This design was run with a modified .lib file in place of the original IHP SG13G2 PDK's. Gate delays, capacitances and power were changed (see the excerpt below), so these are not the results of the original IHP SG13G2. The PDK's .lef, .gds and wire RC files are unchanged.

===== config.mk =====
export PLATFORM = ihp-sg13g2
export DESIGN_NAME = axi4lite_master_arbiter
export DESIGN_NICKNAME = d
export VERILOG_FILES = /design/src/rtl/axi4lite_arb_pkg.sv /design/src/rtl/axi4lite_master_arbiter_rr_arbiter.sv /design/src/rtl/axi4lite_master_arbiter.sv
export SDC_FILE = /design/constraint.sdc
export NUM_CORES = 1
export LEC_CHECK = 0
export BUFFER_PORTS_ARGS = -buffer_cell sg13g2_buf_2
export CAP_MARGIN = 15
export CORE_MARGIN = 30
export CORE_UTILIZATION = 47
export CTS_BUF_LIST = sg13g2_buf_8
export DETAILED_ROUTE_END_ITERATION = 8
export HOLD_SLACK_MARGIN = 0.05
export LIB_FILES = /design/modified/sg13g2_stdcell_typ_1p20V_25C.lib
export PLACE_DENSITY = 0.95
export SLEW_MARGIN = 25
export SYNTH_ARGS = -nofsm -noshare
export SYNTH_HDL_FRONTEND = slang
export SYNTH_SLANG_ARGS = --single-unit

===== constraint.sdc =====
create_clock -name clk -period 2.9 [get_ports clk]
set_clock_uncertainty 0.15 [all_clocks]
set_input_delay 0.29 -clock clk [delete_from_list [all_inputs] [get_ports clk]]
set_output_delay 0.29 -clock clk [all_outputs]
set_load 0.05 [all_outputs]

===== src/rtl/axi4lite_arb_pkg.sv =====
// Shared types and constants for the AXI4-Lite master arbiter.
package axi4lite_arb_pkg;

  // Transaction sequencer states: one command is carried end to end at a time.
  typedef enum logic [2:0] {
    IDLE,
    WR_REQ,
    WR_RESP,
    RD_REQ,
    RD_DATA,
    RSP
  } t_arb_state;

  // AXI BRESP/RRESP encodings.
  localparam logic [1:0] C_RESP_OKAY   = 2'b00;
  localparam logic [1:0] C_RESP_EXOKAY = 2'b01;
  localparam logic [1:0] C_RESP_SLVERR = 2'b10;
  localparam logic [1:0] C_RESP_DECERR = 2'b11;

endpackage


===== src/rtl/axi4lite_master_arbiter_rr_arbiter.sv =====
// Combinational round-robin arbiter: the search starts just after last_grant
// and wraps, so the most recently served requester has the lowest priority.
module rr_arbiter #(
  parameter int N = 4
) (
  input  logic [N-1:0]         req,
  input  logic [$clog2(N)-1:0] last_grant,
  output logic [N-1:0]         grant
);

  logic found;

  // Two ordered passes: indices above last_grant first, then the wrapped part.
  always_comb begin
    // NOTE: every variable gets a default before any conditional write so no latch is inferred.
    grant = '0;
    found = 1'b0;
    for (int i = 0; i < N; i++) begin
      if (!found && req[i] && (i > int'(last_grant))) begin
        grant[i] = 1'b1;
        found    = 1'b1;
      end
    end
    for (int i = 0; i < N; i++) begin
      if (!found && req[i] && (i <= int'(last_grant))) begin
        grant[i] = 1'b1;
        found    = 1'b1;
      end
    end
  end

endmodule


===== src/rtl/axi4lite_master_arbiter.sv =====
// Shares one AXI4-Lite master port among G_NB_REQ single-beat requesters.
// One transaction is in flight at a time; each is fully sequenced through
// AW/W/B or AR/R before the next round-robin grant.
module axi4lite_master_arbiter
  import axi4lite_arb_pkg::*;
#(
  parameter int          G_NB_REQ               = 4,
  parameter int          G_AXI4_LITE_ADDR_WIDTH = 32,
  parameter int          G_AXI4_LITE_DATA_WIDTH = 32,
  parameter logic [2:0]  G_AWPROT               = 3'b000,
  parameter logic [2:0]  G_ARPROT               = 3'b000
) (
  input  logic                                       clk,
  input  logic                                       rst_n,
  // Requester side
  input  logic [G_NB_REQ-1:0]                        req_valid,
  output logic [G_NB_REQ-1:0]                        req_ready,
  input  logic [G_NB_REQ-1:0]                        req_wr,
  input  logic [G_NB_REQ*G_AXI4_LITE_ADDR_WIDTH-1:0] req_addr,
  input  logic [G_NB_REQ*G_AXI4_LITE_DATA_WIDTH-1:0] req_wdata,
  input  logic [G_NB_REQ*G_AXI4_LITE_DATA_WIDTH/8-1:0] req_wstrb,
  output logic [G_NB_REQ-1:0]                        rsp_valid,
  output logic [G_AXI4_LITE_DATA_WIDTH-1:0]          rsp_rdata,
  output logic [1:0]                                 rsp_resp,
  // AXI4-Lite master port
  output logic                                       awvalid,
  output logic [G_AXI4_LITE_ADDR_WIDTH-1:0]          awaddr,
  output logic [2:0]                                 awprot,
  input  logic                                       awready,
  output logic                                       wvalid,
  output logic [G_AXI4_LITE_DATA_WIDTH-1:0]          wdata,
  output logic [G_AXI4_LITE_DATA_WIDTH/8-1:0]        wstrb,
  input  logic                                       wready,
  input  logic                                       bvalid,
  input  logic [1:0]                                 bresp,
  output logic                                       bready,
  output logic                                       arvalid,
  output logic [G_AXI4_LITE_ADDR_WIDTH-1:0]          araddr,
  output logic [2:0]                                 arprot,
  input  logic                                       arready,
  input  logic                                       rvalid,
  input  logic [G_AXI4_LITE_DATA_WIDTH-1:0]          rdata,
  input  logic [1:0]                                 rresp,
  output logic                                       rready
);

  localparam int N  = G_NB_REQ;
  localparam int A  = G_AXI4_LITE_ADDR_WIDTH;
  localparam int D  = G_AXI4_LITE_DATA_WIDTH;
  localparam int S  = D / 8;
  localparam int IW = $clog2(N);

  t_arb_state        state_q;
  logic [IW-1:0]     last_grant_q;
  logic [N-1:0]      grant_q;
  logic [A-1:0]      addr_q;
  logic [D-1:0]      wdata_q;
  logic [S-1:0]      wstrb_q;
  logic              awvalid_q, wvalid_q, bready_q, arvalid_q, rready_q;
  logic [N-1:0]      rsp_valid_q;
  logic [D-1:0]      rsp_rdata_q;
  logic [1:0]        rsp_resp_q;

  logic [N-1:0]      grant;
  logic [IW-1:0]     sel_idx;
  logic              sel_wr;
  logic [A-1:0]      sel_addr;
  logic [D-1:0]      sel_wdata;
  logic [S-1:0]      sel_wstrb;
  logic              aw_done, w_done;

  rr_arbiter #(.N(N)) u_rr_arbiter (
    .req        (req_valid),
    .last_grant (last_grant_q),
    .grant      (grant)
  );

  // Mux the winning requester's command fields out of the flattened buses.
  always_comb begin
    sel_idx   = '0;
    sel_wr    = 1'b0;
    sel_addr  = '0;
    sel_wdata = '0;
    sel_wstrb = '0;
    for (int i = 0; i < N; i++) begin
      if (grant[i]) begin
        sel_idx   = IW'(i);
        sel_wr    = req_wr[i];
        sel_addr  = req_addr[i*A +: A];
        sel_wdata = req_wdata[i*D +: D];
        sel_wstrb = req_wstrb[i*S +: S];
      end
    end
  end

  // A channel is finished once its valid has dropped or is handshaking now.
  assign aw_done = !awvalid_q || awready;
  assign w_done  = !wvalid_q  || wready;

  // Transaction sequencer with registered bus and response outputs.
  always_ff @(posedge clk or negedge rst_n) begin
    if (!rst_n) begin
      state_q      <= IDLE;
      last_grant_q <= IW'(N - 1);
      grant_q      <= '0;
      addr_q       <= '0;
      wdata_q      <= '0;
      wstrb_q      <= '0;
      awvalid_q    <= 1'b0;
      wvalid_q     <= 1'b0;
      bready_q     <= 1'b0;
      arvalid_q    <= 1'b0;
      rready_q     <= 1'b0;
      rsp_valid_q  <= '0;
      rsp_rdata_q  <= '0;
      rsp_resp_q   <= C_RESP_OKAY;
    end else begin
      // NOTE: non-blocking assignments so every register samples pre-edge values.
      case (state_q)
        IDLE: begin
          if (|grant) begin
            grant_q      <= grant;
            last_grant_q <= sel_idx;
            addr_q       <= sel_addr;
            wdata_q      <= sel_wdata;
            wstrb_q      <= sel_wstrb;
            if (sel_wr) begin
              awvalid_q <= 1'b1;
              wvalid_q  <= 1'b1;
              state_q   <= WR_REQ;
            end else begin
              arvalid_q <= 1'b1;
              state_q   <= RD_REQ;
            end
          end
        end
        WR_REQ: begin
          if (awvalid_q && awready) awvalid_q <= 1'b0;
          if (wvalid_q && wready)   wvalid_q  <= 1'b0;
          if (aw_done && w_done) begin
            bready_q <= 1'b1;
            state_q  <= WR_RESP;
          end
        end
        WR_RESP: begin
          if (bvalid) begin
            bready_q    <= 1'b0;
            rsp_resp_q  <= bresp;
            rsp_rdata_q <= '0;
            rsp_valid_q <= grant_q;
            state_q     <= RSP;
          end
        end
        RD_REQ: begin
          if (arready) begin
            arvalid_q <= 1'b0;
            rready_q  <= 1'b1;
            state_q   <= RD_DATA;
          end
        end
        RD_DATA: begin
          if (rvalid) begin
            rready_q    <= 1'b0;
            rsp_resp_q  <= rresp;
            rsp_rdata_q <= rdata;
            rsp_valid_q <= grant_q;
            state_q     <= RSP;
          end
        end
        RSP: begin
          rsp_valid_q <= '0;
          state_q     <= IDLE;
        end
        default: state_q <= IDLE;
      endcase
    end
  end

  // Accept is only offered while idle and out of reset.
  assign req_ready = (rst_n && state_q == IDLE) ? grant : '0;
  assign rsp_valid = rsp_valid_q;
  assign rsp_rdata = rsp_rdata_q;
  assign rsp_resp  = rsp_resp_q;

  assign awvalid = awvalid_q;
  assign awaddr  = addr_q;
  assign awprot  = G_AWPROT;
  assign wvalid  = wvalid_q;
  assign wdata   = wdata_q;
  assign wstrb   = wstrb_q;
  assign bready  = bready_q;
  assign arvalid = arvalid_q;
  assign araddr  = addr_q;
  assign arprot  = G_ARPROT;
  assign rready  = rready_q;

endmodule


===== ihp-sg13g2_excerpts/config.mk =====
# Excerpt of ihp-sg13g2/config.mk
# The design's config.mk overrides what is set with ?=.
export DONT_USE_CELLS += \
sg13g2_lgcp_1 \
sg13g2_sighold \
sg13g2_slgcp_1 \
sg13g2_dfrbp_2
export MIN_ROUTING_LAYER    ?= Metal2
export MAX_ROUTING_LAYER    ?= Metal5

===== ihp-sg13g2_excerpts/tech.lef =====
# Excerpt of ihp-sg13g2/lef/sg13g2_tech.lef
LAYER Metal2
  TYPE ROUTING ;
  DIRECTION VERTICAL ;
  PITCH 0.48 ;
  WIDTH 0.20 ;
END Metal2
LAYER Metal3
  TYPE ROUTING ;
  DIRECTION HORIZONTAL ;
  PITCH 0.42 ;
  WIDTH 0.20 ;
END Metal3
LAYER Metal4
  TYPE ROUTING ;
  DIRECTION VERTICAL ;
  PITCH 0.48 ;
  WIDTH 0.20 ;
END Metal4
LAYER Metal5
  TYPE ROUTING ;
  DIRECTION HORIZONTAL ;
  PITCH 0.42 ;
  WIDTH 0.20 ;
END Metal5
# Excerpt of ihp-sg13g2/lef/sg13g2_stdcell.lef
SITE CoreSite
  CLASS CORE ;
  SIZE 0.48 BY 3.78 ;
END CoreSite

===== ihp-sg13g2_excerpts/setRC.tcl =====
# Excerpt of ihp-sg13g2/setRC.tcl
# kohm/um and pF/um, for estimates until the routed wires are extracted.
set_layer_rc -layer Metal2 -resistance 2.53519E-03 -capacitance 1.69121E-04
set_layer_rc -layer Metal3 -resistance 1.54329E-03 -capacitance 1.82832E-04
set_layer_rc -layer Metal4 -resistance 6.31424E-04 -capacitance 1.66454E-04
set_layer_rc -layer Metal5 -resistance 6.84051E-04 -capacitance 8.57431E-05
set_wire_rc -signal -resistance 2.07259E-03 -capacitance 1.73072E-04
set_wire_rc -clock -resistance 2.48603E-03 -capacitance 1.44812E-04

===== ihp-sg13g2_excerpts/modified/cells.lib =====
/* Modified .lib (not the original IHP SG13G2 values) */
/* An excerpt, not the whole library; the values are the modified ones that the flow read. Cells:
   for some kinds of gate, the type with the most instances after synthesis of run 1. It also covers
   part of the worst setup path after layout of run 1. Delay tables are given for some arcs of that
   path, cut to the rows and columns near its slews and loads. Of an arc's conditions, only those
   that set its delay on the path are kept. The other tables are samples, cut to their first index
   points. Everything else is left out. */
/* /design/modified/sg13g2_stdcell_typ_1p20V_25C.lib (modified) */
library (sg13g2_stdcell_typ_1p20V_25C) {
  delay_model : table_lookup;
  capacitive_load_unit (1,pf);
  leakage_power_unit : "1pW";
  time_unit : "1ns";
  voltage_unit : "1V";
  nom_voltage : 1.2;
  power_lut_template (POWER_7x7ds1) {
    variable_1 : input_transition_time;
    variable_2 : total_output_net_capacitance;
  }
  lu_table_template (TIMING_DELAY_7x7ds1) {
    variable_1 : input_net_transition;
    variable_2 : total_output_net_capacitance;
  }
  power_lut_template (passive_POWER_7x1ds1) {
    variable_1 : input_transition_time;
  }
  cell (sg13g2_a221oi_1) {
    area : 14.5152;
    pin (Y) {
      direction : "output";
      function : "!((A1*A2)+(B1*B2)+C1)";
      max_capacitance : 0.3;
      timing () {
        related_pin : "A2";
        timing_sense : negative_unate;
        timing_type : combinational;
        when : "(A1 * !B1 * !B2 * !C1)";
        cell_fall (TIMING_DELAY_7x7ds1) {
          index_1 ("0.174, 0.3294, 0.6408");
          index_2 ("0.001, 0.0234");
          values ( \
            "0.226389, 0.456672", \
            "0.298467, 0.570133", \
            "0.401449, 0.751155" \
          );
        }
      }
    }
    pin (A1) {
      direction : "input";
      capacitance : 0.00382685;
    }
    pin (A2) {
      direction : "input";
      capacitance : 0.00387319;
    }
    pin (B1) {
      direction : "input";
      capacitance : 0.00377264;
    }
    pin (B2) {
      direction : "input";
      capacitance : 0.00389656;
    }
    pin (C1) {
      direction : "input";
      capacitance : 0.00368411;
    }
  }
  cell (sg13g2_a22oi_1) {
    area : 10.8486;
    cell_leakage_power : 184.69;
    pin (Y) {
      direction : "output";
      function : "!((A1*A2)+(B1*B2))";
      max_capacitance : 0.3;
      internal_power () {
        related_pin : "B2";
        rise_power (POWER_7x7ds1) {
          index_1 ("0.0186, 0.0966");
          index_2 ("0.001, 0.0234");
          values ( \
            "0.00352121, 0.00385371", \
            "0.00316088, 0.00354602" \
          );
        }
      }
    }
    pin (A1) {
      direction : "input";
      capacitance : 0.00400366;
    }
    pin (A2) {
      direction : "input";
      capacitance : 0.00399344;
    }
    pin (B1) {
      direction : "input";
      capacitance : 0.00391885;
    }
    pin (B2) {
      direction : "input";
      capacitance : 0.00388985;
    }
  }
  cell (sg13g2_and2_1) {
    area : 9.072;
    cell_leakage_power : 105.96;
    pin (X) {
      direction : "output";
      function : "(A*B)";
      max_capacitance : 0.3;
      internal_power () {
        related_pin : "B";
        rise_power (POWER_7x7ds1) {
          index_1 ("0.0186, 0.0966, 0.174");
          index_2 ("0.001, 0.0234, 0.039");
          values ( \
            "0.00850252, 0.00894044, 0.008943", \
            "0.00823427, 0.00862629, 0.0087311", \
            "0.0081854, 0.00851218, 0.00855001" \
          );
        }
      }
    }
    pin (A) {
      direction : "input";
      capacitance : 0.00312735;
    }
    pin (B) {
      direction : "input";
      capacitance : 0.00311943;
    }
  }
  cell (sg13g2_and3_2) {
    area : 12.7008;
    pin (X) {
      direction : "output";
      function : "(A*B*C)";
      max_capacitance : 0.6;
      timing () {
        related_pin : "B";
        timing_sense : positive_unate;
        timing_type : combinational;
        cell_rise (TIMING_DELAY_7x7ds1) {
          index_1 ("0.174, 0.3294, 0.6408");
          index_2 ("0.001, 0.0468, 0.078");
          values ( \
            "0.281782, 0.424368, 0.496045", \
            "0.345405, 0.493567, 0.565743", \
            "0.440082, 0.599271, 0.672764" \
          );
        }
      }
    }
    pin (A) {
      direction : "input";
      capacitance : 0.00314199;
    }
    pin (B) {
      direction : "input";
      capacitance : 0.00310447;
    }
    pin (C) {
      direction : "input";
      capacitance : 0.00310924;
    }
  }
  cell (sg13g2_buf_1) {
    area : 7.2576;
    cell_leakage_power : 84.9441;
    pin (X) {
      direction : "output";
      function : "A";
      max_capacitance : 0.3;
      timing () {
        related_pin : "A";
        timing_sense : positive_unate;
        timing_type : combinational;
        cell_rise (TIMING_DELAY_7x7ds1) {
          index_1 ("0.0186, 0.0966");
          index_2 ("0.001, 0.0234");
          values ( \
            "0.0879706, 0.204108", \
            "0.146865, 0.264134" \
          );
        }
      }
    }
    pin (A) {
      direction : "input";
      capacitance : 0.002535;
    }
  }
  cell (sg13g2_dfrbpq_1) {
    area : 48.9888;
    cell_leakage_power : 714.722;
    pin (Q) {
      direction : "output";
      function : "IQ";
      max_capacitance : 0.3;
    }
    pin (CLK) {
      direction : "input";
      capacitance : 0.00282507;
      internal_power () {
        rise_power (passive_POWER_7x1ds1) {
          index_1 ("0.0186, 0.0966, 0.174");
          values ( \
            "0.0175644, 0.0169502, 0.0169922" \
          );
        }
      }
    }
    pin (D) {
      direction : "input";
      capacitance : 0.00144801;
    }
    pin (RESET_B) {
      direction : "input";
      capacitance : 0.00518839;
    }
    ff (IQ,IQN) {
      clear : "RESET_B'";
      clocked_on : "CLK";
      next_state : "D";
    }
  }
  cell (sg13g2_dfrbpq_2) {
    area : 50.8032;
    pin (Q) {
      direction : "output";
      function : "IQ";
      max_capacitance : 0.6;
      timing () {
        related_pin : "CLK";
        timing_sense : non_unate;
        timing_type : rising_edge;
        cell_rise (TIMING_DELAY_7x7ds1) {
          index_1 ("0.0186, 0.0966, 0.174");
          index_2 ("0.001, 0.0468");
          values ( \
            "0.304812, 0.435426", \
            "0.373151, 0.503749", \
            "0.419901, 0.55047" \
          );
        }
      }
    }
    pin (CLK) {
      direction : "input";
      capacitance : 0.00283464;
    }
    pin (D) {
      direction : "input";
      capacitance : 0.00145175;
    }
    pin (RESET_B) {
      direction : "input";
      capacitance : 0.00523333;
    }
    ff (IQ,IQN) {
      clear : "RESET_B'";
      clocked_on : "CLK";
      next_state : "D";
    }
  }
  cell (sg13g2_inv_1) {
    area : 5.4432;
    cell_leakage_power : 84.4243;
    pin (Y) {
      direction : "output";
      function : "!(A)";
      max_capacitance : 0.3;
      timing () {
        related_pin : "A";
        timing_sense : negative_unate;
        timing_type : combinational;
        cell_rise (TIMING_DELAY_7x7ds1) {
          index_1 ("0.0186, 0.0966");
          index_2 ("0.001, 0.0234, 0.039");
          values ( \
            "0.0306414, 0.126496, 0.190924", \
            "0.0593518, 0.189795, 0.25679" \
          );
        }
      }
    }
    pin (A) {
      direction : "input";
      capacitance : 0.00318287;
    }
  }
  cell (sg13g2_mux2_1) {
    area : 18.144;
    cell_leakage_power : 367.045;
    pin (X) {
      direction : "output";
      function : "(!S*A0)+(S*A1)";
      max_capacitance : 0.3;
      timing () {
        related_pin : "A0";
        timing_sense : positive_unate;
        timing_type : combinational;
        cell_rise (TIMING_DELAY_7x7ds1) {
          index_1 ("0.0186, 0.0966, 0.174");
          index_2 ("0.001, 0.0234");
          values ( \
            "0.0972031, 0.184091", \
            "0.140898, 0.228195", \
            "0.170631, 0.259027" \
          );
        }
      }
    }
    pin (A0) {
      direction : "input";
      capacitance : 0.00339227;
    }
    pin (A1) {
      direction : "input";
      capacitance : 0.00351922;
    }
    pin (S) {
      direction : "input";
      capacitance : 0.00616138;
    }
  }
  cell (sg13g2_nand2_1) {
    area : 7.2576;
    cell_leakage_power : 77.9958;
    pin (Y) {
      direction : "output";
      function : "!(A*B)";
      max_capacitance : 0.3;
      timing () {
        related_pin : "A";
        timing_sense : negative_unate;
        timing_type : combinational;
        cell_rise (TIMING_DELAY_7x7ds1) {
          index_1 ("0.0186, 0.0966, 0.174");
          index_2 ("0.001, 0.0234, 0.039");
          values ( \
            "0.0411196, 0.157217, 0.235474", \
            "0.0791071, 0.234419, 0.315467", \
            "0.0980645, 0.295587, 0.386316" \
          );
        }
      }
    }
    pin (A) {
      direction : "input";
      capacitance : 0.00369399;
    }
    pin (B) {
      direction : "input";
      capacitance : 0.00381199;
    }
  }
  cell (sg13g2_nor2b_1) {
    area : 9.072;
    cell_leakage_power : 183.664;
    pin (Y) {
      direction : "output";
      function : "!(A+!B_N)";
      max_capacitance : 0.3;
      timing () {
        related_pin : "A";
        timing_sense : negative_unate;
        timing_type : combinational;
        cell_fall (TIMING_DELAY_7x7ds1) {
          index_1 ("0.0966, 0.174");
          index_2 ("0.001, 0.0234, 0.039");
          values ( \
            "0.0822813, 0.228795, 0.300411", \
            "0.104059, 0.294426, 0.37851" \
          );
        }
      }
    }
    pin (A) {
      direction : "input";
      capacitance : 0.00342047;
    }
    pin (B_N) {
      direction : "input";
      capacitance : 0.00265114;
    }
  }
  cell (sg13g2_o21ai_1) {
    area : 9.072;
    cell_leakage_power : 150.702;
    pin (Y) {
      direction : "output";
      function : "!((A1+A2)*B1)";
      max_capacitance : 0.3;
      timing () {
        related_pin : "A2";
        timing_sense : negative_unate;
        timing_type : combinational;
        cell_rise (TIMING_DELAY_7x7ds1) {
          index_1 ("0.0186, 0.0966");
          index_2 ("0.001, 0.0234");
          values ( \
            "0.111704, 0.413255", \
            "0.167884, 0.481305" \
          );
        }
      }
    }
    pin (A1) {
      direction : "input";
      capacitance : 0.0043493;
    }
    pin (A2) {
      direction : "input";
      capacitance : 0.00430937;
    }
    pin (B1) {
      direction : "input";
      capacitance : 0.00414042;
    }
  }
  cell (sg13g2_or2_1) {
    area : 9.072;
    cell_leakage_power : 130.98;
    pin (X) {
      direction : "output";
      function : "(A+B)";
      max_capacitance : 0.3;
      timing () {
        related_pin : "A";
        timing_sense : positive_unate;
        timing_type : combinational;
        cell_rise (TIMING_DELAY_7x7ds1) {
          index_1 ("0.0186, 0.0966");
          index_2 ("0.001, 0.0234");
          values ( \
            "0.0884957, 0.192075", \
            "0.146843, 0.251244" \
          );
        }
      }
    }
    pin (A) {
      direction : "input";
      capacitance : 0.00251812;
    }
    pin (B) {
      direction : "input";
      capacitance : 0.00234306;
    }
  }
  cell (sg13g2_tielo) {
    area : 7.2576;
    cell_leakage_power : 64.2113;
    pin (L_LO) {
      direction : "output";
      function : "0";
    }
  }
}

Results with the modified .lib:
; The excerpt's cells in the synthesized netlist of run 1
[synth_cell_usage]
columns = cell, n, total_area_um2
row1 = dfrbpq_1, 120, 5878.7
row2 = inv_1, 108, 587.9
row3 = a22oi_1, 107, 1160.8
row4 = a221oi_1, 71, 1030.6
row5 = and2_1, 70, 635.0
row6 = buf_1, 40, 290.3
row7 = nand2_1, 19, 137.9
row8 = o21ai_1, 15, 136.1
row9 = nor2b_1, 11, 99.8
row10 = mux2_1, 6, 108.9
row11 = or2_1, 3, 27.2
row12 = tielo, 1, 7.3
row13 = types not in the excerpt (20), 173, 2560.1
row14 = all cells, 744, 12660.5

; Slew, load and delay along the final worst setup path of run 1
; With extracted wires. A load is pins plus wire; the timer also models wire resistance, so a delay can differ from the table's value at that load.
[layout_launch]
kind = register to register
launch_clk_at_ns = 0.6224
[layout_arcs]
columns = cell, arc, edges, wire_delay_in_ns, in_slew_ns, load_cap_pF, arc_delay_ns
row1 = dfrbpq_2, CLK -> Q, rise -> rise, 0.0000, 0.0487, 0.0315, 0.4179
row2 = nor2b_1, A -> Y, rise -> fall, 0.0003, 0.1358, 0.0070, 0.1382
row3 = o21ai_1, A2 -> Y, fall -> rise, 0.0001, 0.0929, 0.0136, 0.3413
row4 = and3_2, B -> X, rise -> rise, 0.0002, 0.3209, 0.0137, 0.3830
row5 = buf_1, A -> X, rise -> rise, 0.0002, 0.0924, 0.0112, 0.1971
row6 = buf_8, A -> X, rise -> rise, 0.0001, 0.0983, 0.0599, 0.2073
row7 = buf_2, A -> X, rise -> rise, 0.0020, 0.0783, 0.0497, 0.2824
row8 = a221oi_1, A2 -> Y, rise -> fall, 0.0004, 0.1912, 0.0100, 0.3284
row9 = a22oi_1, B1 -> Y, fall -> rise, 0.0001, 0.2385, 0.0192, 0.5133
[layout_path_end]
arrival_ns = 3.4352
required_time_ns = 2.9346
setup_slack_ns = -0.5006

Results with the modified .lib:
==> key figures, run 1 <==
GRT
  – Grt total ovfl: 0
  – Largest net degree at the start of global routing: 17
  – First-pass GRT wire length: 85840 microns
  – Initial antenna violation count: 1
  – Gr usage total: 15.63%
  – Vias in the first global route: 9766

STA
  – Setup Total Neg Slack: -14.89 ns
  – Final setup violation count: 72
  – Slew margin rel.: 69.68%
  – Pins over their fanout limit: 1
  – Worst hold slack: 0.08246 ns
  – Minimum clock period: 3.401 ns
  – Final Hold Fails: 0
  – Final Cycle Share: 117.3%
  – Worst-Margin Slew: 0.7602 ns
  – Fmax: 294.1 MHz
  – Fin worst setup slack: -0.5006 ns
  – Fin. max-slew vios: 0
  – RSZ-0062 raised after global routing: yes

Floorplanning
  – Die area: 0.05024 sq mm
  – Core Area: 0.02660 sq mm
  – Tapcell Cnt: 0
  – # rows: 43
  – Die W: 224.2 microns
  – Top Ports: 476
  – Die H: 224.2 microns
  – Initial core utilization: 47.60%

Synth
  – Synth area leader: dfrbpq_1
  – #FFs+latches synth: 120
  – Dominant cells by area after synthesis: dfrbpq_1, a22oi_1, a221oi_1
  – Mapped Area: 0.01266 sq mm
  – Yosys Warn Count: 1
  – Cells after synthesis: 744
  – Syn Area/Cell: 17.02 sq um
  – Sequential share of the synthesized area: 46.43%
  – Post-synth top area share: 46.43%
  – Post-synth top flop: dfrbpq_1
  – Netlist cell types: 32

Critical path
  – Crit path max fanout: 8
  – CP peak stage delay: 0.51 ns
  – Setup CP Type: flip-flop to flip-flop
  – Reg2Reg Capture Point: araddr[30]$_DFFE_PN0P_
  – Reg2reg start: last_grant_q[1]$_DFFE_PN1P_
  – Register-to-register setup slack: -0.50 ns
  – Critical path depth in cells: 8
  – Critical path arrival: 3.44 ns
  – Worst setup startpoint: last_grant_q[1]$_DFFE_PN1P_
  – Worst EP required: 2.93 ns
  – Startpoint types: flip-flop
  – Critical path cell sequence: nor2b_1, o21ai_1, and3_2, buf_1, buf_8, buf_2, a221oi_1, a22oi_1
  – Slowest cell on crit path: a22oi_1
  – CP Capture Type: flip-flop
  – Buf/Inv on CP: 3
  – Delay-heaviest family, CP: compound AO/OA/AOI/OAI gates
  – Worst Reg-to-Reg Cells: 8

Final layout
  – Final core occ: 82.17%
  – Commonest non-fill, non-tap cells in the layout: buf_2, dlygate4sd3_1, dfrbpq_1
  – Layout area overhead: 72.62%
  – Share of cells above drive strength 1: 43.28%
  – N_diodes: 0
  – Most common cell after layout, fill and taps aside: buf_2
  – Layout Nets: 1828

Placement
  – Placement Setup Slack: -0.5522 ns
  – Detail Placement HPWL: 40880 microns
  – PortBufs: 469
  – Routability Congestion: 0.6662

Hold path
  – HP Class: input pin to flip-flop
  – Hold Crit Endpoint: rready$_DFFE_PN0P_
  – Hold path cells: 3
  – Hold path start: arready

Clock network
  – Clk root buf: buf_8
  – Clock-pin slew on the worst setup and hold paths: 0.05 ns
  – CTS Sinks: 120
  – Max clock buf depth: 3
  – Clock Latency Late Sink: 0.62 ns
  – H-tree levels: 5
  – TritonCTS clock tree: done
  – Cts bufs inserted: 49

Detailed routing
  – WL Metal2: 30260 microns
  – Vias per cell: 6.764
  – Drt first pass iters: 5
  – Highest routing layer actually used: Metal5
  – Routed wl Metal4: 9036 microns
  – Vias: 10221
  – Routed Wire Length: 65970 microns
  – DRC: 0
  – Post-DR wirelength/cell: 43.66 microns
  – DRT antenna net count: 0
  – WL Metal3: 26250 microns
  – Drt first-iter violations: 1331

Power
  – Clk pwr share: 14.0%
  – Worst vdd ir: 11.07 mV
  – Comb pwr share: 43.0%
  – Tot Pwr: 0.01283 W
  – Switching Fraction: 35.93%
  – Power Internal: 0.008222 W
  – Pwr Density: 587.1 mW/mm^2
  – Sw power: 0.004612 W
  – Leakage: 606.8 nW
  – Reg power frac: 42.9%

Outcome
  – Failing checks: fanout limit, setup timing
  – Outcome: finished, violations left

Job
  – Max cap viols: 0
[flip-flops by register name, indices dropped and copies added, names as in the netlist]
register and flops:
rsp_rdata 32, wdata 32, wvalid 1, arvalid 1, awvalid 1, state_q 3
last_grant_q 2, rsp_resp 2, rsp_valid 4, rready 1, bready 1, wstrb 4
araddr 32, grant_q 4
[power by group through the flow]
| stage | Sequential (W) | Clock, W | Combinational [W] |
|---|---|---|---|
| after floorplan | 0.00636 | 0 | 0.00246 |
| after global routing | 0.00554 | 0.00188 | 0.00575 |
| final | 0.00551 | 0.00180 | 0.00552 |
| after CTS | 0.00543 | 0.00176 | 0.00486 |
| after detailed placement | 0.00546 | 0 | 0.00448 |
| after global placement | 0.00544 | 0 | 0.00434 |
[tightest hold or removal path: cells and delay by family]
kind          cells  cell delay [ns]
buf+inv           1             0.13
simple gates      2             0.35
[cell families (layout without fill, tap and decap cells)]
kind of cell / Yosys count / in the layout / synth area share (%)
AOI/OAI and AO/OA: 269 / 269 / 23.89
buffers and inverters: 212 / 974 / 18.87
DFF: 120 / 120 / 46.43
muxes: 6 / 6 / 0.8599
other: 1 / 6 / 0.05732
and+or+nand+nor: 136 / 136 / 9.889
[area by class of cell]
class                           instances  area [sq um]
Clock buffer                           49          1156
Fill cell                             778          4743
Clock inverter                          8         43.55
Sequential cell                       120          5882
Multi-Input combinational cell        411          4551
Timing Repair Buffer                  809          9598
Inverter                              108         587.9
Tie cell                                6         43.55
[through the flow]
step | cell area [sq um] | instances
floorplan | 12700 | 749
global placement | 16650 | 1262
detailed placement | 16660 | 1264
CTS | 20970 | 1491
global route | 21860 | 1511
finish | 21860 | 1511
[synthesized netlist by cell type (3+ instances only)]
library cell / count
nor2b_1: 11
buf_1: 40
or2_1: 3
buf_2: 9
a221oi_1: 71
a22oi_1: 107
and2_1: 70
nand2_1: 19
buf_16: 9
nor3_1: 3
inv_1: 108
and3_1: 4
buf_8: 39
o21ai_1: 15
buf_4: 7
nor2b_2: 3
nand2b_1: 5
mux2_1: 6
nor2_1: 4
a21oi_1: 74
dfrbpq_1: 120
[routing by layer]
layer,track usage [%],vias up
Metal1,-,4253
Metal2,38.53,4908
Metal3,22.71,1022
Metal4,3.263,38
Metal5,0.08841,-
[repair_timing]
action / CTS / global route
hold endpoints to repair: 94 / 3
hold buffers: 148 / 3
pin swaps: 63 / 74
setup buffers: 22 / 27
endpoints found under the setup margin: 72 / 107
gates resized for setup: 60 / 87
[worst max path at each step]
stage,to,slack (ns)
2_1_floorplan,req_ready[3],0.07
3_3_place_gp,wstrb[1]$_DFFE_PN0P_,-0.16
3_5_place_dp,araddr[31]$_DFFE_PN0P_,-0.55
4_1_cts,req_ready[0],-0.29
5_1_grt,araddr[30]$_DFFE_PN0P_,-0.60
6_report,araddr[30]$_DFFE_PN0P_,-0.50
Power figures use the tool's default switching activity.
==> run 2, diff against run 1 <==
--- a/config.mk
+++ b/config.mk
@@ -11,6 +11,7 @@
 export CORE_UTILIZATION = 47
 export CTS_BUF_LIST = sg13g2_buf_8
 export DETAILED_ROUTE_END_ITERATION = 8
+export GPL_TIMING_DRIVEN = 0
 export HOLD_SLACK_MARGIN = 0.05
 export LIB_FILES = /design/modified/sg13g2_stdcell_typ_1p20V_25C.lib
 export PLACE_DENSITY = 0.95
Results with the modified .lib:
==> run 2 against run 1 <==
  * The run still ends with fanout limit, setup timing unresolved
  * Sequential share of layout area fell by 2.1 points
  * Register-to-register slack got worse by 0.16 ns
  * Final area increased by 8.6%
  * Combinational power increased by 18%
  * First-iteration DRC count increased by 10%
  * Maximum frequency decreased by 4.6%
  * Clock power increased by 2%
  * Count of clock-buffer cells in the layout did not move
  * Highest routed layer unchanged
  * Worst setup slack got worse by 0.16 ns
  * Worst hold slack got worse by 0.025 ns
==> key figures, run 2 (same netlist as run 1, synthesis figures left out) <==
Power
  – Sw power: 0.005000 W
  – Worst vdd ir: 6.195 mV
  – Comb pwr share: 46.9%
  – Clk pwr share: 13.3%
  – Reg power frac: 39.8%
  – Leakage: 524.6 nW
  – Power Internal: 0.008832 W
  – Switching Fraction: 36.15%
  – Pwr Density: 582.8 mW/mm^2

STA
  – RSZ-0062 raised after global routing: yes
  – Fin worst setup slack: -0.6647 ns
  – Final Cycle Share: 122.9%
  – Fin. max-slew vios: 0
  – Final Hold Fails: 0
  – Minimum clock period: 3.565 ns
  – Pins over their fanout limit: 1
  – Setup Total Neg Slack: -28.74 ns
  – Final setup violation count: 86
  – Slew margin rel.: 72.59%
  – Worst-Margin Slew: 0.6872 ns
  – Fmax: 280.5 MHz

GRT
  – Grt total ovfl: 0
  – Initial antenna violation count: 0
  – Largest net degree at the start of global routing: 17
  – Vias in the first global route: 10144
  – Gr usage total: 17.18%
  – First-pass GRT wire length: 93730 microns

Final layout
  – Layout area overhead: 87.42%
  – Final Non-Filler Cells: 1564
  – Storage cell area: 0.005880 sq mm
  – Commonest non-fill, non-tap cells in the layout: buf_2, dlygate4sd3_1, dfrbpq_1
  – FILL cells: 597
  – Most common cell after layout, fill and taps aside: buf_2
  – N_diodes: 0
  – Area of the multi-input gates: 0.004551 sq mm
  – Fin area: 0.02374 sq mm
  – Layout Nets: 1881
  – Share of cells above drive strength 1: 45.01%
  – Final core occ: 89.22%

Floorplanning
  – Top Ports: 476
  – Die H: 224.2 microns
  – # rows: 43
  – Core Area: 0.02660 sq mm
  – Initial core utilization: 47.60%
  – Die area: 0.05024 sq mm
  – Die W: 224.2 microns
  – Tapcell Cnt: 0

Placement
  – Detail Placement HPWL: 43260 microns
  – PortBufs: 466
  – Post-DP Area: 0.01746 sq mm
  – Routability Congestion: 0.6654
  – Placed cell count: 1288

Clock network
  – Max clock buf depth: 3
  – Clock Latency Late Sink: 0.62 ns
  – Cts bufs inserted: 49
  – Clk root buf: buf_8
  – CTS Sinks: 120
  – TritonCTS clock tree: done
  – Clock-pin slew on the worst setup and hold paths: 0.05 ns
  – H-tree levels: 5

Critical path
  – Worst EP required: 3.03 ns
  – Critical path arrival: 3.70 ns
  – CP Capture Type: flip-flop
  – Setup CP Type: flip-flop to flip-flop
  – Crit path max fanout: 8
  – Startpoint types: flip-flop

Hold path
  – HP Class: input pin to flip-flop

Detailed routing
  – Post-DR wirelength/cell: 47.12 microns
  – Drt first pass iters: 5
  – DRC: 0
  – Vias per cell: 7.074
  – DRT antenna net count: 0
  – Vias: 11063
  – Routed Wire Length: 73700 microns
  – Drt first-iter violations: 1465

Outcome
  – Outcome: finished, violations left
  – Failing checks: fanout limit, setup timing

Job
  – Max cap viols: 0
[run 2: path summary, 6_finish.rpt]
kind                                                end  slack, ns  cells past startpoint                        start
worst max-delay path              wdata[13]$_DFFE_PN0P_      -0.66                     11  last_grant_q[1]$_DFFE_PN1P_
worst min-delay path            rsp_resp[0]$_DFFE_PN0P_       0.06                      3                     bresp[0]
worst max register to register    wdata[13]$_DFFE_PN0P_      -0.66                     11  last_grant_q[1]$_DFFE_PN1P_
worst min register to register  rsp_resp[0]$_DFFE_PN0P_       0.43                      1      rsp_resp[0]$_DFFE_PN0P_
max in group asynchronous        araddr[18]$_DFFE_PN0P_       0.77                      4                        rst_n
min in group asynchronous        state_q[1]$_DFFE_PN0P_       0.23                      2                        rst_n
[run 2: critical path: stages (launching register included)]
cell and delay (ns):
dfrbpq_1 0.36, buf_8 0.19, nor2b_2 0.23, a221oi_1 0.25, nor2b_1 0.22, buf_4 0.29, buf_16 0.17, buf_8 0.14
buf_1 0.29, buf_8 0.30, a21oi_1 0.28, a22oi_1 0.34
[run 2: layer usage]
metal / share of wire, % / vias up / wire [microns] / track usage, %
Metal1: - / 4344 / - / -
Metal2: 44 / 5310 / 32230 / 41.83
Metal4: 16 / 64 / 11730 / 4.347
Metal3: 40 / 1345 / 29380 / 24.86
Metal5: 0.47 / - / 349 / 0
[run 2: layout make-up]
cell class,instances,share of cell area [%]
plain buffers,96,7.415
clock buffers,49,4.869
clock inverters,8,0.1835
inverters,108,2.484
multi-input cells,411,19.17
flip-flops and latches,120,24.77
tie cells,6,0.1835
repair buffers,766,40.92
[run 2: metrics by stage]
| step | hold WS, ns | setup WS, ns | power, W |
|---|---|---|---|
| after floorplan | 0.3166 | 0.06934 | 0.008824 |
| after detailed placement | 0.3813 | -1.417 | 0.01039 |
| after global placement | 0.3732 | -1.429 | 0.01013 |
| final | 0.05741 | -0.6647 | 0.01383 |
| after global routing | 0.04873 | -0.7534 | 0.01412 |
| after CTS | 0.05097 | -0.5847 | 0.01295 |
[run 2: power by group through the flow]
stage | Combinational [W] | Sequential (W) | Clock [W]
after global placement | 0.00468 | 0.00544 | 0
after global routing | 0.00669 | 0.00553 | 0.00189
after CTS | 0.00581 | 0.00540 | 0.00174
after detailed placement | 0.00496 | 0.00543 | 0
after floorplan | 0.00246 | 0.00636 | 0
final | 0.00649 | 0.00551 | 0.00184
[run 2: repair_timing]
action                                 CTS  global route
pin swaps                              105            68
setup endpoints to repair              106           106
hold buffers                           147             8
gates cloned                             0             0
endpoints found under the hold margin   93             6
setup buffers                           56            29
gates resized for setup                184            88
==> run 3, diff against run 2 <==
--- a/config.mk
+++ b/config.mk
@@ -8,14 +8,15 @@
 export BUFFER_PORTS_ARGS = -buffer_cell sg13g2_buf_2
 export CAP_MARGIN = 15
 export CORE_MARGIN = 30
-export CORE_UTILIZATION = 47
+export CORE_UTILIZATION = 46
 export CTS_BUF_LIST = sg13g2_buf_8
 export DETAILED_ROUTE_END_ITERATION = 8
 export GPL_TIMING_DRIVEN = 0
 export HOLD_SLACK_MARGIN = 0.05
 export LIB_FILES = /design/modified/sg13g2_stdcell_typ_1p20V_25C.lib
-export PLACE_DENSITY = 0.95
+export PLACE_DENSITY = 0.94
 export SLEW_MARGIN = 25
 export SYNTH_ARGS = -nofsm -noshare
 export SYNTH_HDL_FRONTEND = slang
+export SYNTH_HIERARCHICAL = 1
 export SYNTH_SLANG_ARGS = --single-unit
==> constraint.sdc (replaced) <==
create_clock -name clk -period 2.9 [get_ports clk]
set_clock_uncertainty 0.15 [all_clocks]
set_input_delay 0.145 -clock clk [delete_from_list [all_inputs] [get_ports clk]]
set_output_delay 0.145 -clock clk [all_outputs]
set_load 0.05 [all_outputs]
Results with the modified .lib:
==> run 3 against run 2 <==
  * The flow still finishes with violations (fanout limit, setup timing)
  * Non-clock buffer count is 27 higher
  * Cell count is 2.2% lower
  * Count of clock-buffer cells in the layout stayed put
  * Power is 1.0% lower
  * Critical path depth is 3 higher
  * Via count is 2.7% higher
  * Routed wire length is 4.0% higher
  * Flip-flop and latch count stayed put
  * Critical endpoint is now araddr[10]$_DFFE_PN0P_
  * Largest cell class unchanged
  * Highest routed layer unchanged
==> key figures, run 3 <==
Outcome
  – Outcome: finished, violations left
  – Failing checks: fanout limit, setup timing

Final layout
  – Storage cell area: 0.005886 sq mm
  – Layout area overhead: 92.19%
  – Most common cell after layout, fill and taps aside: buf_2
  – N_diodes: 0
  – Share of cells above drive strength 1: 44.47%
  – Area of the multi-input gates: 0.004852 sq mm
  – FILL cells: 602
  – Layout Nets: 1846
  – Commonest non-fill, non-tap cells in the layout: buf_2, dlygate4sd3_1, a22oi_1

STA
  – RSZ-0062 raised after global routing: yes
  – Final Cycle Share: 137.2%
  – Pins over their fanout limit: 1
  – Slew margin rel.: 77.17%
  – Minimum clock period: 3.979 ns
  – Fmax: 251.3 MHz
  – Worst-Margin Slew: 0.5723 ns
  – Final setup violation count: 83
  – Fin worst setup slack: -1.079 ns
  – Fin. max-slew vios: 0
  – Final Hold Fails: 0
  – Worst hold slack: 0.07927 ns

Critical path
  – Buf/Inv on CP: 7
  – Register-to-register setup slack: -1.08 ns
  – Delay-heaviest family, CP: buffers and inverters
  – Critical path arrival: 4.21 ns
  – Setup CP Type: flip-flop to flip-flop
  – Reg2Reg Capture Point: araddr[10]$_DFFE_PN0P_
  – Cell repeated most along the worst path: buf_16
  – Worst Reg-to-Reg Cells: 14
  – CP peak stage delay: 0.44 ns
  – Reg2reg start: last_grant_q[1]$_DFFE_PN1P_
  – Slowest cell on crit path: o21ai_1
  – Worst EP required: 3.14 ns
  – Crit path max fanout: 8
  – CP Capture Type: flip-flop
  – Critical path cell sequence: inv_4, o21ai_1, nand3_1, o21ai_1, buf_2, nor2b_2, buf_8, buf_16, buf_16, buf_16, buf_16, a22oi_1, o21ai_1, mux2_1
  – Worst setup startpoint: last_grant_q[1]$_DFFE_PN1P_
  – Startpoint types: flip-flop

Power
  – Pwr Density: 582.9 mW/mm^2
  – Leakage: 529.3 nW
  – Tot Pwr: 0.01369 W
  – Worst vdd ir: 6.739 mV

Detailed routing
  – DRT antenna net count: 0
  – Post-DR wirelength/cell: 50.11 microns
  – Vias: 11358
  – Routed Wire Length: 76620 microns
  – Drt first pass iters: 5
  – Vias per cell: 7.428
  – Drt first-iter violations: 1726
  – DRC: 0

GRT
  – Grt total ovfl: 0
  – Gr usage total: 18.17%
  – Largest net degree at the start of global routing: 17
  – Initial antenna violation count: 0
  – First-pass GRT wire length: 95330 microns
  – Vias in the first global route: 10181

Clock network
  – Clock Latency Late Sink: 0.62 ns
  – Clk root buf: buf_8
  – H-tree levels: 5
  – Max clock buf depth: 3
  – Clock-pin slew on the worst setup and hold paths: 0.05 ns
  – Cts bufs inserted: 49
  – CTS Sinks: 120
  – TritonCTS clock tree: done

Hold path
  – HP Class: input pin to flip-flop
  – Hold Crit Endpoint: araddr[18]$_DFFE_PN0P_
  – Hold path start: req_addr[114]
  – Hold path cells: 4

Synth
  – Simple-gate share of the synthesized area: 5.184%
  – Post-synth top area share: 48.13%
  – #FFs+latches synth: 120
  – Largest family of logic cells by synthesized area: compound AO/OA/AOI/OAI gates
  – Post-synth top flop: dfrbpq_1
  – Count leader, synth: a22oi_1
  – Sequential share of the synthesized area: 48.13%
  – Dominant cells by area after synthesis: dfrbpq_1, a22oi_1, mux2_1
  – Post-synth top cells: a22oi_1, dfrbpq_1, o21ai_1
  – Yosys Warn Count: 4
  – Synth area leader: dfrbpq_1
  – Post-synthesis mux area share: 10.99%
  – Netlist cell types: 28
  – Syn Area/Cell: 18.05 sq um
  – Compound-cell area share of the yosys netlist: 22.88%
  – Post-synthesis xor/xnor area fraction: 0%
  – Mapped Area: 0.01222 sq mm
  – Cells after synthesis: 677

Floorplanning
  – Tapcell Cnt: 0
  – # rows: 43
  – Top Ports: 476
  – Die area: 0.04973 sq mm
  – Die H: 223 microns
  – Die W: 223 microns
  – Initial core utilization: 46.21%
  – Core Area: 0.02645 sq mm

Placement
  – Routability Congestion: 0.6519
  – Detail Placement HPWL: 44750 microns
  – Placement Setup Slack: -2.140 ns
  – PortBufs: 469

Job
  – Max cap viols: 0
[run 3: cell types whose count changed after synthesis, sizes merged, moves of 4 or more]
| cell | previous run | this run |
|---|---|---|
| inv | 108 | 43 |
| nor2 | 5 | 13 |
| a22oi | 107 | 175 |
| a21oi | 74 | 8 |
| a221oi | 71 | 2 |
| o21ai | 15 | 82 |
| nand2 | 20 | 14 |
| and2 | 70 | 8 |
| buf | 104 | 99 |
| nor2b | 14 | 7 |
| nand2b | 5 | 9 |
| mux2 | 6 | 74 |
[run 3: cell type report]
| class | instances | share of cell area [%] |
|---|---|---|
| Timing Repair Buffer | 795 | 41.10 |
| Multi-Input combinational cell | 414 | 20.66 |
| Sequential cell | 120 | 25.06 |
| Clock buffer | 49 | 4.920 |
| Inverter | 43 | 1.058 |
| Buffer | 94 | 6.836 |
| Tie cell | 6 | 0.1854 |
| Clock inverter | 8 | 0.1854 |
[run 3: stage by stage]
step	cell area, sq um	TNS (ns)	instances	util, %
global route	23490	-80.19	1529	88.81
floorplan	12410	-1.872	682	-
finish	23490	-63.86	1529	88.81
detailed placement	17220	-132.44	1227	65.10
CTS	22750	-43.48	1503	86.01
global placement	16670	-124.12	1151	63.01
[run 3: layer usage]
layer   routed length [microns]  track usage, %  up-vias
Metal1                        -               -     4273
Metal4                    14500           6.366      102
Metal3                    27650           23.58     1552
Metal2                    33890           45.68     5431
Metal5                      576          0.2267        -
[run 3: worst reg2reg max path, delay by kind of cell, from the launching register on]
family | cells | stage delay [ns]
multiplexers | 1 | 0.23
buffers and inverters | 7 | 1.32
AO/OA/AOI/OAI | 4 | 1.09
flip-flops | 1 | 0.40
AND/OR/NAND/NOR | 2 | 0.56
[run 3: logic make-up after synthesis]
kind of cell	after synthesis
AO/OA/AOI/OAI	271
buffers and inverters	142
flip-flops	120
multiplexers	74
AND/OR/NAND/NOR	69
other	1
[run 3: worst max-delay path by stage]
stage                             endpoint  cells past startpoint
global placement              req_ready[1]                      4
floorplan              awvalid$_DFFE_PN0P_                     11
detailed placement   araddr[1]$_DFFE_PN0P_                     16
global route        araddr[10]$_DFFE_PN0P_                     14
finish              araddr[10]$_DFFE_PN0P_                     14
CTS                  araddr[1]$_DFFE_PN0P_                     16
[run 3: power by group]
group | switching, W | internal (W)
Sequential | 0.000418 | 0.00511
Clock | 0.000721 | 0.00113
Combinational | 0.00373 | 0.00258
Total | 0.00487 | 0.00882
[run 3: what timing repair did]
item,in CTS,in global routing
resized for setup,173,70
endpoints found under the hold margin,99,3
setup buffers,46,30
hold buffers,176,3
endpoints found under the setup margin,114,113
pin swaps,46,37
